<file path="src/rtl/alu_seq.sv">
// Operand/result sequencer in front of a combinational ALU: IDLE -> EXEC -> DONE.
// Optional accumulator operand source enabled with `define ALU_SEQ_ACC_EN.
module alu_seq #(
  parameter int unsigned STALL_CYCLES = 0
) (
  input  logic       clk,
  input  logic       rst,
  input  logic       in_valid,
  output logic       in_ready,
  input  logic [7:0] in_a,
  input  logic [7:0] in_b,
  input  logic [3:0] in_opcode,
`ifdef ALU_SEQ_ACC_EN
  input  logic       in_use_acc,
`endif
  output logic [7:0] alu_a,
  output logic [7:0] alu_b,
  output logic [3:0] alu_opcode,
  input  logic [7:0] alu_result,
  input  logic       alu_carry,
  input  logic       alu_zero,
  input  logic       alu_overflow,
  input  logic       alu_negative,
  output logic       out_valid,
  input  logic       out_ready,
  output logic [7:0] out_result,
  output logic [3:0] out_flags
);

  typedef enum logic [1:0] {IDLE, EXEC, DONE} state_t;

  // One cycle beyond STALL_CYCLES lets the freshly registered operands settle
  // through the external ALU before the result is captured.
  localparam logic [3:0] EXEC_LOAD = 4'(STALL_CYCLES + 1);

  state_t     state_q, state_d;
  logic [3:0] cnt_q, cnt_d;
  logic [7:0] alu_a_q, alu_a_d;
  logic [7:0] alu_b_q, alu_b_d;
  logic [3:0] alu_op_q, alu_op_d;
  logic [7:0] res_q, res_d;
  logic [3:0] flags_q, flags_d;
  logic [7:0] a_sel;

`ifdef ALU_SEQ_ACC_EN
  logic [7:0] acc_q, acc_d;
  assign a_sel = in_use_acc ? acc_q : in_a;
`else
  assign a_sel = in_a;
`endif

  // NOTE: sequential state uses non-blocking assignments; reset is sampled on the clock edge only.
  always_ff @(posedge clk) begin
    if (rst) begin
      state_q  <= IDLE;
      cnt_q    <= '0;
      alu_a_q  <= '0;
      alu_b_q  <= '0;
      alu_op_q <= '0;
      res_q    <= '0;
      flags_q  <= '0;
`ifdef ALU_SEQ_ACC_EN
      acc_q    <= '0;
`endif
    end else begin
      state_q  <= state_d;
      cnt_q    <= cnt_d;
      alu_a_q  <= alu_a_d;
      alu_b_q  <= alu_b_d;
      alu_op_q <= alu_op_d;
      res_q    <= res_d;
      flags_q  <= flags_d;
`ifdef ALU_SEQ_ACC_EN
      acc_q    <= acc_d;
`endif
    end
  end

  // NOTE: every signal gets a hold-value default first so no path infers a latch.
  always_comb begin
    state_d  = state_q;
    cnt_d    = cnt_q;
    alu_a_d  = alu_a_q;
    alu_b_d  = alu_b_q;
    alu_op_d = alu_op_q;
    res_d    = res_q;
    flags_d  = flags_q;
`ifdef ALU_SEQ_ACC_EN
    acc_d    = acc_q;
`endif
    unique case (state_q)
      IDLE: begin
        if (in_valid) begin
          alu_a_d  = a_sel;
          alu_b_d  = in_b;
          alu_op_d = in_opcode;
          cnt_d    = EXEC_LOAD;
          state_d  = EXEC;
        end
      end
      EXEC: begin
        if (cnt_q != 4'd0) begin
          cnt_d = cnt_q - 4'd1;
        end else begin
          res_d   = alu_result;
          flags_d = {alu_negative, alu_overflow, alu_zero, alu_carry};
`ifdef ALU_SEQ_ACC_EN
          acc_d   = alu_result;
`endif
          state_d = DONE;
        end
      end
      DONE: begin
        if (out_ready) state_d = IDLE;
      end
      default: state_d = IDLE;
    endcase
  end

  always_comb begin
    in_ready  = (state_q == IDLE);
    out_valid = (state_q == DONE);
  end

  assign alu_a      = alu_a_q;
  assign alu_b      = alu_b_q;
  assign alu_opcode = alu_op_q;
  assign out_result = res_q;
  assign out_flags  = flags_q;

endmodule

</file>
<file path="config.mk">
export PLATFORM = ihp-sg13g2
export DESIGN_NAME = alu_seq
export DESIGN_NICKNAME = d
export VERILOG_FILES = /design/src/rtl/alu_seq.sv
export SDC_FILE = /design/constraint.sdc
export NUM_CORES = 1
export LEC_CHECK = 0
export ABC_AREA = 0
export BUFFER_PORTS_ARGS = -buffer_cell sg13g2_buf_2
export CAP_MARGIN = 20
export CORE_UTILIZATION = 30
export DETAILED_ROUTE_END_ITERATION = 12
export GPL_ROUTABILITY_DRIVEN = 0
export SLEW_MARGIN = 25
export SYNTH_ARGS = -nofsm -noshare
export SYNTH_HDL_FRONTEND = slang
export SYNTH_SLANG_ARGS = --single-unit
</file>
<file path="constraint.sdc">
create_clock -name clk -period 1.47 [get_ports clk]
set_clock_uncertainty 0.2 [all_clocks]
set_input_delay 0.2205 -clock clk [delete_from_list [all_inputs] [get_ports clk]]
set_output_delay 0.2205 -clock clk [all_outputs]
set_load 0.02 [all_outputs]
</file>
==> summary.txt, run 1 <==
Fin. max-slew vios -> 0
WL per Instance -> 22.01 µm
Clock Power Share -> 0.202
Slowest CP cell -> dfrbpq_1
Max-cap check violation count -> 0
Max-slew headroom -> 0.9087
Largest net degree at the start of global routing -> 9
Max stage delay on crit path -> 0.22 ns
DRC -> 0
Dpl hpwl -> 5671 µm
1st-iter DRT viols -> 75
Post-CTS setup buffers -> 0
Sequential fraction of the synthesis area -> 0.5579
Worst setup path class -> reg2out
DRT Pass-1 Iters -> 4
Crit path launch type -> flop
Pwr dens -> 487.9 mW/mm²
Core area -> 0.01073 mm²
Switching share of total power -> 0.1889
Count of cell types in the netlist -> 25
Critical path required time -> 1.05 ns
Fin cells -> 330
Worst Hold Class -> in2reg
Fill cell count -> 667
Synth Cell Area -> 0.003337 mm²
Minimum hold slack -> 0.02019 ns
Status -> finished clean
Static Leakage -> 398.2 nW
Commonest non-fill, non-tap cell in the layout -> buf_2
Vias per cell -> 4.991
Vias in the first global route -> 1754
Clock sink count -> 38
Final nets -> 366
Num CTS Buffers -> 9
Clock Tree Buf Depth -> 2
Boundary pin count -> 70
Critical path endpoint category -> output port
Number of synthesized register bits -> 38
Initial antenna violation count -> 0
Crit path DAT -> 0.95 ns
Syn avg cell area -> 17.94 µm²
Commonest cells after routing, fill and taps aside -> 69 x buf_2, 38 x dfrbpq_1, 38 x tiehi, 26 x nor2b_1, 26 x o21ai_1
Antenna diodes -> 0
Gate power share -> 0.147
Cell Chain, Critical Path -> or2_2, inv_1, buf_4, buf_2
Setup TNS -> 0 ns
Layout cell share with drive strength beyond 1 -> 0.2545
WL Metal4 -> 154 µm
Worst-path clk slew -> 0.04 ns
CTS H-tree depth -> 3
Global-route wire length before repair -> 11400 µm
Fmax -> 0.7314 GHz
Max-fanout violation count -> 0
Yosys top cell area share -> 0.5579
Largest area contributor in the netlist -> dfrbpq_1
Area grow syn2layout -> 42.03%
Initial Util -> 0.3110
Fin crit period -> 1.367 ns
Post-route clock period utilization -> 0.9301
Die H -> 140.5 µm
Pint -> 0.001875 W
CP max FO -> 8
Worst VDD drop -> 4.604 mV
Vias after detailed routing -> 1647
Post-Route WL -> 7264 µm
Flop pwr share -> 0.651
Root Buffer -> buf_4
Synth area leaders -> dfrbpq_1 56%, nor2b_1 7.1%, o21ai_1 7.1%, a21oi_1 6.3%, mux2_1 5.4%
Chip width -> 140.5 µm
Worst Tran Pin Value -> 0.2290 ns
Final Hold Viols -> 0
Yosys warns -> 1
Worst-Skew Late Latency -> 0.22 ns
Final antenna-violating net count -> 0
All-Layer GR Usage -> 0.05260
CTS tree -> built
Die area -> 0.01973 mm²
Well Taps -> 0
FP Rows -> 27
PortBufs -> 69
Metal3 Routed Length -> 2654 µm
Placed insts -> 298
GRT overflow -> 0
Final setup viols -> 0
RSZ-0062 raised after global routing -> no
Synth Instances -> 186
Switch Pwr -> 0.0004369 W
Metal2 WL -> 4455 µm
==> worst paths after layout <==
kind               from             to  slack [ns]  cells past startpoint
min           out_ready     state_q[1]        0.02                      3
max          state_q[0]       in_ready        0.10                      4
min reg2reg    alu_b[5]       alu_b[5]        0.11                      2
max reg2reg    cnt_q[0]  out_result[5]        0.15                      4
==> routing by layer <==
| layer | global-route usage | share of wire |
|---|---|---|
| Metal3 | 0.07076 | 0.37 |
| Metal4 | 0 | 0.021 |
| Metal5 | 0 | 0 |
| Metal2 | 0.1493 | 0.61 |
==> state kept, by name, summed over array words and instances (netlist names) <==
register	cells
state_q	2
out_flags	4
cnt_q	4
out_result	8
alu_a	8
alu_b	8
alu_opcode	4
==> cell type report <==
type	count	area, µm²	share of cell area
tie	38	275.8	0.05819
clock buffer	9	130.6	0.02757
inverter	5	27.22	0.005743
multi-input combinational	125	1290	0.2722
timing repair buffer	113	1143	0.2412
clock inverter	2	10.89	0.002297
sequential	38	1862	0.3928
==> cells in the mapped netlist (all sizes together) <==
cell	count
nand2b	4
mux2	12
buf	17
a21oi	23
or4	2
a221oi	2
nor4	1
nor3	2
o21ai	26
tiehi	1
nor2b	26
nor2	1
a21o	1
or2	2
dfrbpq	38
nand2	2
inv	5
nand3	20
or3	1
==> cell families after synthesis <==
group,share of synthesized area
other cells,0.002175
simple gates,0.1746
mux,0.06634
flops,0.5579
buf+inv,0.05329
compound gates,0.1457
==> worst max-delay path: cells and delay by family (launching register included) <==
family	cells	cell delay [ns]
buf+inv	3	0.34
flops	1	0.22
simple gates	1	0.17
==> per-stage QoR <==
stage	setup slack (ns)	util	cell area [µm²]	power, W
6_report	0.1027	0.4417	4739	0.002312
3_3_place_gp	0.1791	0.3959	4248	0.001823
2_1_floorplan	0.2788	-	3605	0.001715
3_5_place_dp	0.1573	0.3959	4248	0.001826
4_1_cts	0.008759	0.4411	4732	0.002327
5_1_grt	0.01886	0.4417	4739	0.002411
==> power groups by stage <==
stage               clock network [W]  registers [W]  logic, W
floorplan                           0        0.00155  0.000167
global route                 0.000527        0.00151  0.000376
finish                       0.000467        0.00150  0.000341
CTS                          0.000483        0.00150  0.000339
global placement                    0        0.00152  0.000302
detailed placement                  0        0.00152  0.000305
==> timing repair <==
item                                   in CTS  in global routing
gates resized for setup                     0                  2
setup endpoints to repair                   0                  1
endpoints found under the hold margin      20                  0
hold buffers                               21                  0
(Power assumes the default switching activity.)
==> run 2, diff against run 1 <==
Settings changed: ABC_AREA 0 to 1.
Clock period 1.47 ns to 1.7 ns, I/O delays scaled along.
==> summary.txt, run 2 <==
Max-slew headroom -> 0.9209
Root Buffer -> buf_4
All-Layer GR Usage -> 0.04548
Fin crit period -> 1.353 ns
Top post-synthesis cells by count -> 38 x dfrbpq_1, 26 x inv_1, 23 x a21oi_1, 22 x o21ai_1, 18 x nor2_1
Metal3 Routed Length -> 2573 µm
Critical path endpoint category -> flop
RSZ-0062 raised after global routing -> no
CP max FO -> 8
Pwr dens -> 482.9 mW/mm²
Well Taps -> 0
Setup TNS -> 0 ns
Multi-input logic area -> 0.001020 mm²
Post-CTS setup buffers -> 0
Worst Hold Depth -> 3
Final nets -> 351
Final Hold Viols -> 0
Count of cell types in the netlist -> 18
WL Metal4 -> 5 µm
1st-iter DRT viols -> 42
Number of synthesized register bits -> 38
Yosys top cell area share -> 0.5890
Static Leakage -> 376.1 nW
Antenna diodes -> 0
Critical path required time -> 1.59 ns
Global-route wire length before repair -> 9388 µm
Count leader, synth -> dfrbpq_1
Yosys warns -> 1
Boundary pin count -> 70
Seq. cell area -> 0.001862 mm²
Crit path DAT -> 1.24 ns
Final setup viols -> 0
WL per Instance -> 19.67 µm
Largest family of logic cells by synthesized area -> simple AND/OR/NAND/NOR gates
Vias after detailed routing -> 1460
Layout cell share with drive strength beyond 1 -> 0.3238
Worst-path clk slew -> 0.04 ns
Clock sink count -> 38
Num CTS Buffers -> 9
Die area -> 0.01895 mm²
DRC -> 0
Max-fanout violation count -> 0
Synth Instances -> 184
Metal2 WL -> 3617 µm
Synth area leaders -> dfrbpq_1 59%, a21oi_1 6.6%, o21ai_1 6.3%, nor3_2 5.2%, inv_1 4.5%
Synth Cell Area -> 0.003161 mm²
Vias in the first global route -> 1504
Pwr Total -> 0.002105 W
Post-Route WL -> 6196 µm
Fmax -> 0.7391 GHz
Final antenna-violating net count -> 0
Reg2reg setup slack -> 0.41 ns
Worst-Skew Late Latency -> 0.22 ns
Clock Tree Buf Depth -> 2
Commonest non-fill, non-tap cell in the layout -> buf_2
Max-cap check violation count -> 0
Worst Tran Pin Value -> 0.1982 ns
Post-synthesis xor/xnor area fraction -> 0
Sequential fraction of the synthesis area -> 0.5890
Core area -> 0.01005 mm²
Area grow syn2layout -> 37.94%
CTS tree -> built
CTS resizes -> 0
Worst Hold Class -> in2reg
R2R depth -> 6
Die H -> 137.6 µm
Largest net degree at the start of global routing -> 9
Fin. max-slew vios -> 0
Post-synthesis mux area share -> 0
Fill cell count -> 634
Vias per cell -> 4.635
Post-synthesis simple-gate area fraction -> 0.1935
GRT overflow -> 0
Syn avg cell area -> 17.18 µm²
Top_reg_cell synth -> dfrbpq_1
Complex-gate fraction of the synthesized area -> 0.1292
CTS H-tree depth -> 3
Worst VDD drop -> 4.348 mV
PortBufs -> 69
Initial antenna violation count -> 0
FP Rows -> 26
Initial Util -> 0.3146
DRT Pass-1 Iters -> 4
Worst setup path class -> in2reg
Chip width -> 137.6 µm
Crit path launch type -> primary input
Status -> finished clean
Post-route clock period utilization -> 0.7959
Commonest cells after routing, fill and taps aside -> 70 x buf_2, 38 x dfrbpq_1, 38 x tiehi, 28 x inv_1, 23 x a21oi_1
Dpl hpwl -> 4954 µm
Largest area contributor in the netlist -> dfrbpq_1
## run 2: cell types whose count changed after synthesis, sizes merged, moves of 4 or more
cell,previous run,this run
nor2b,26,4
inv,5,27
nor2,1,30
nor3,2,14
nand3,20,2
nand2,2,9
o21ai,26,22
mux2,12,0
buf,17,11
## run 2: path summary, 6_finish.rpt
check | from | to
worst min register to register | cnt_q[3] | cnt_q[3]
worst min-delay path | alu_result[5] | out_result[5]
worst max-delay path | rst | alu_a[3]
worst max register to register | state_q[1] | alu_a[7]
## run 2: cell type report
cell class,count,share of cell area
multi-input cells,107,0.2339
repair buffers,94,0.2085
flip-flops and latches,38,0.4270
clock buffers,9,0.02996
inverters,27,0.03496
clock inverters,2,0.002497
tie cells,38,0.06325
## run 2: per-layer routing
metal | track usage | part of all wire | up-vias
Metal2 | 0.1202 | 0.58 | 620
Metal4 | 0 | 0.00081 | 0
Metal5 | 0 | 0 | -
Metal3 | 0.06829 | 0.42 | 2
Metal1 | - | - | 838
## run 2: timing repair
action | 4_1_cts | 5_1_grt
hold buffers | 5 | 6
setup endpoints to repair | 0 | 0
endpoints found under the hold margin | 6 | 6
## run 2: worst max-delay path, cell delays in order
cell           delay [ns]
dlygate4sd3_1        0.36
buf_2                0.10
inv_1                0.15
buf_1                0.21
o21ai_1              0.08
a21oi_1              0.08
## run 2: metrics by stage
| step | hold WS, ns | std cells | cell area [µm²] | util | worst slack, ns |
|---|---|---|---|---|---|
| 3_5_place_dp | 0.07267 | 293 | 4039 | 0.4020 | 0.3983 |
| 4_1_cts | 0.0009096 | 309 | 4262 | 0.4242 | 0.3238 |
| 6_report | 0.02513 | 315 | 4360 | 0.4339 | 0.3469 |
| 3_3_place_gp | 0.06670 | 293 | 4039 | 0.4020 | 0.4196 |
| 2_1_floorplan | 0.05402 | 221 | 3429 | - | 0.5952 |
| 5_1_grt | 0.001841 | 315 | 4360 | 0.4339 | 0.2674 |
## run 2: cell families after synthesis
logic type	Yosys count
other	1
AND/OR/NAND/NOR	62
flip-flops	38
AO/OA/AOI/OAI	45
buffers and inverters	38
## run 2: power by group
| group | switching, W | total, W | internal (W) |
|---|---|---|---|
| sequential | 0.0000317 | 0.00136 | 0.00133 |
| combinational | 0.000202 | 0.000349 | 0.000147 |
| clock | 0.000195 | 0.000393 | 0.000197 |
==> run 3, diff against run 2 <==
Settings changed: ABC_AREA 1 to 0.
Clock period 1.7 ns to 1.3 ns, I/O delays scaled along.
==> summary.txt, run 3 (synthesized netlist as in run 1, its figures left out) <==
Status -> finished clean
Final setup viols -> 0
Die area -> 0.01973 mm²
Commonest cells after routing, fill and taps aside -> 74 x buf_2, 38 x tiehi, 37 x dfrbpq_1, 26 x nor2b_1, 26 x o21ai_1
Core area -> 0.01073 mm²
Vias after detailed routing -> 1692
Placed insts -> 299
WL Metal4 -> 64 µm
Vias in the first global route -> 1802
Die H -> 140.5 µm
Fin crit period -> 1.225 ns
Worst path top cell family by delay -> buffers and inverters
Initial Util -> 0.3110
Antenna diodes -> 0
Clock Tree Buf Depth -> 2
Worst-path clk slew -> 0.04 ns
Crit path launch type -> flop
GRT overflow -> 0
Worst VDD drop -> 5.383 mV
DRC -> 0
Max-fanout violation count -> 0
Static Leakage -> 393.0 nW
Setup WS post-layout -> 0.07500 ns
Num CTS Buffers -> 9
Commonest non-fill, non-tap cell in the layout -> buf_2
Global-route wire length before repair -> 11690 µm
CTS tree -> built
Boundary pin count -> 70
Clock sink count -> 38
Pwr dens -> 550.8 mW/mm²
Area grow syn2layout -> 43.23%
Slowest CP cell -> dfrbpq_2
CTS H-tree depth -> 3
Critical path endpoint category -> output port
Max-cap check violation count -> 0
Metal3 Routed Length -> 2888 µm
Initial antenna violation count -> 0
Worst setup path class -> reg2out
Metal2 WL -> 4525 µm
WL per Instance -> 22.52 µm
RSZ-0062 raised after global routing -> no
All-Layer GR Usage -> 0.05367
1st-iter DRT viols -> 96
Worst Tran Pin Value -> 0.1814 ns
Critical path required time -> 0.90 ns
Post-route clock period utilization -> 0.9423
Max stage delay on crit path -> 0.21 ns
Reg2reg setup slack -> 0.09 ns
Max-slew headroom -> 0.9277
Root Buffer -> buf_4
PortBufs -> 69
Layout cell share with drive strength beyond 1 -> 0.2741
Fin cells -> 332
FP Rows -> 27
Cell Chain, Critical Path -> or2_2, inv_4, buf_8, buf_2
Fill cell count -> 681
Worst Path Buf+Inv -> 3
Well Taps -> 0
Chip width -> 140.5 µm
Dpl hpwl -> 5695 µm
Final antenna-violating net count -> 0
CP max FO -> 8
Final nets -> 368
Worst Hold Class -> in2reg
Final Hold Viols -> 0
Fmax -> 0.8163 GHz
Crit path DAT -> 0.83 ns
Fin. max-slew vios -> 0
Worst-Skew Late Latency -> 0.23 ns
Vias per cell -> 5.096
DRT Pass-1 Iters -> 4
Post-Place Worst Slack -> 0.05466 ns
Post-Route WL -> 7478 µm
Largest net degree at the start of global routing -> 9
Setup TNS -> 0 ns
[run 3: cell types whose count changed in the layout (fill, tap and decap cells not counted), moves of 12 or more]
| cell | delta |
|---|---|
| inv_1 | -22 |
| nor2_2 | -12 |
| nor2_1 | -17 |
| nor2b_1 | +22 |
| nand3_1 | +18 |
[run 3: final timing paths]
check                     start            end  cells past startpoint
setup / recovery     state_q[0]       in_ready                      4
hold / removal    alu_result[3]  out_result[3]                      3
setup reg to reg     state_q[0]       alu_b[7]                      5
hold reg to reg        alu_a[7]       alu_a[7]                      2
[run 3: final cells by class]
type / instances / area, µm² / area share
Timing Repair Buffer: 115 / 1176 / 0.2460
Sequential cell: 38 / 1863 / 0.3899
Clock buffer: 9 / 130.6 / 0.02733
Tie cell: 38 / 275.8 / 0.05771
Clock inverter: 2 / 10.89 / 0.002278
Multi-Input combinational cell: 125 / 1290 / 0.2699
Inverter: 5 / 32.66 / 0.006834
[run 3: per-layer routing]
metal,GRT usage,part of all wire,up-vias
Metal1,-,-,931
Metal2,0.1491,0.61,743
Metal3,0.07417,0.39,18
Metal4,0.0007077,0.0086,0
Metal5,0,0,-
[run 3: what timing repair did]
item | 4_1_cts | 5_1_grt
pin swaps | 1 | 0
endpoints found under the setup margin | 1 | 1
hold buffers | 21 | 0
hold endpoints to repair | 21 | 0
gates resized for setup | 3 | 2
setup buffers | 1 | 0
[run 3: power by group]
part | internal (W) | switching, W | total [W]
registers | 0.00167 | 0.0000271 | 0.00170
logic | 0.000198 | 0.000204 | 0.000402
clock network | 0.000258 | 0.000270 | 0.000529
[run 3: stage by stage]
step | utilization | hold slack, ns | cell area, µm² | power (W)
final | 0.4455 | 0.02528 | 4779 | 0.002633
after global routing | 0.4455 | 0.001568 | 4779 | 0.002749
after CTS | 0.4438 | 0.01182 | 4761 | 0.002652
after detailed placement | 0.3974 | 0.1007 | 4264 | 0.002071
after global placement | 0.3974 | 0.09455 | 4264 | 0.002067
after floorplan | - | 0.09793 | 3605 | 0.001939
[run 3: tightest hold or removal path: stages]
cell,delay (ns)
buf_2,0.05
nor2b_1,0.06
mux2_1,0.11
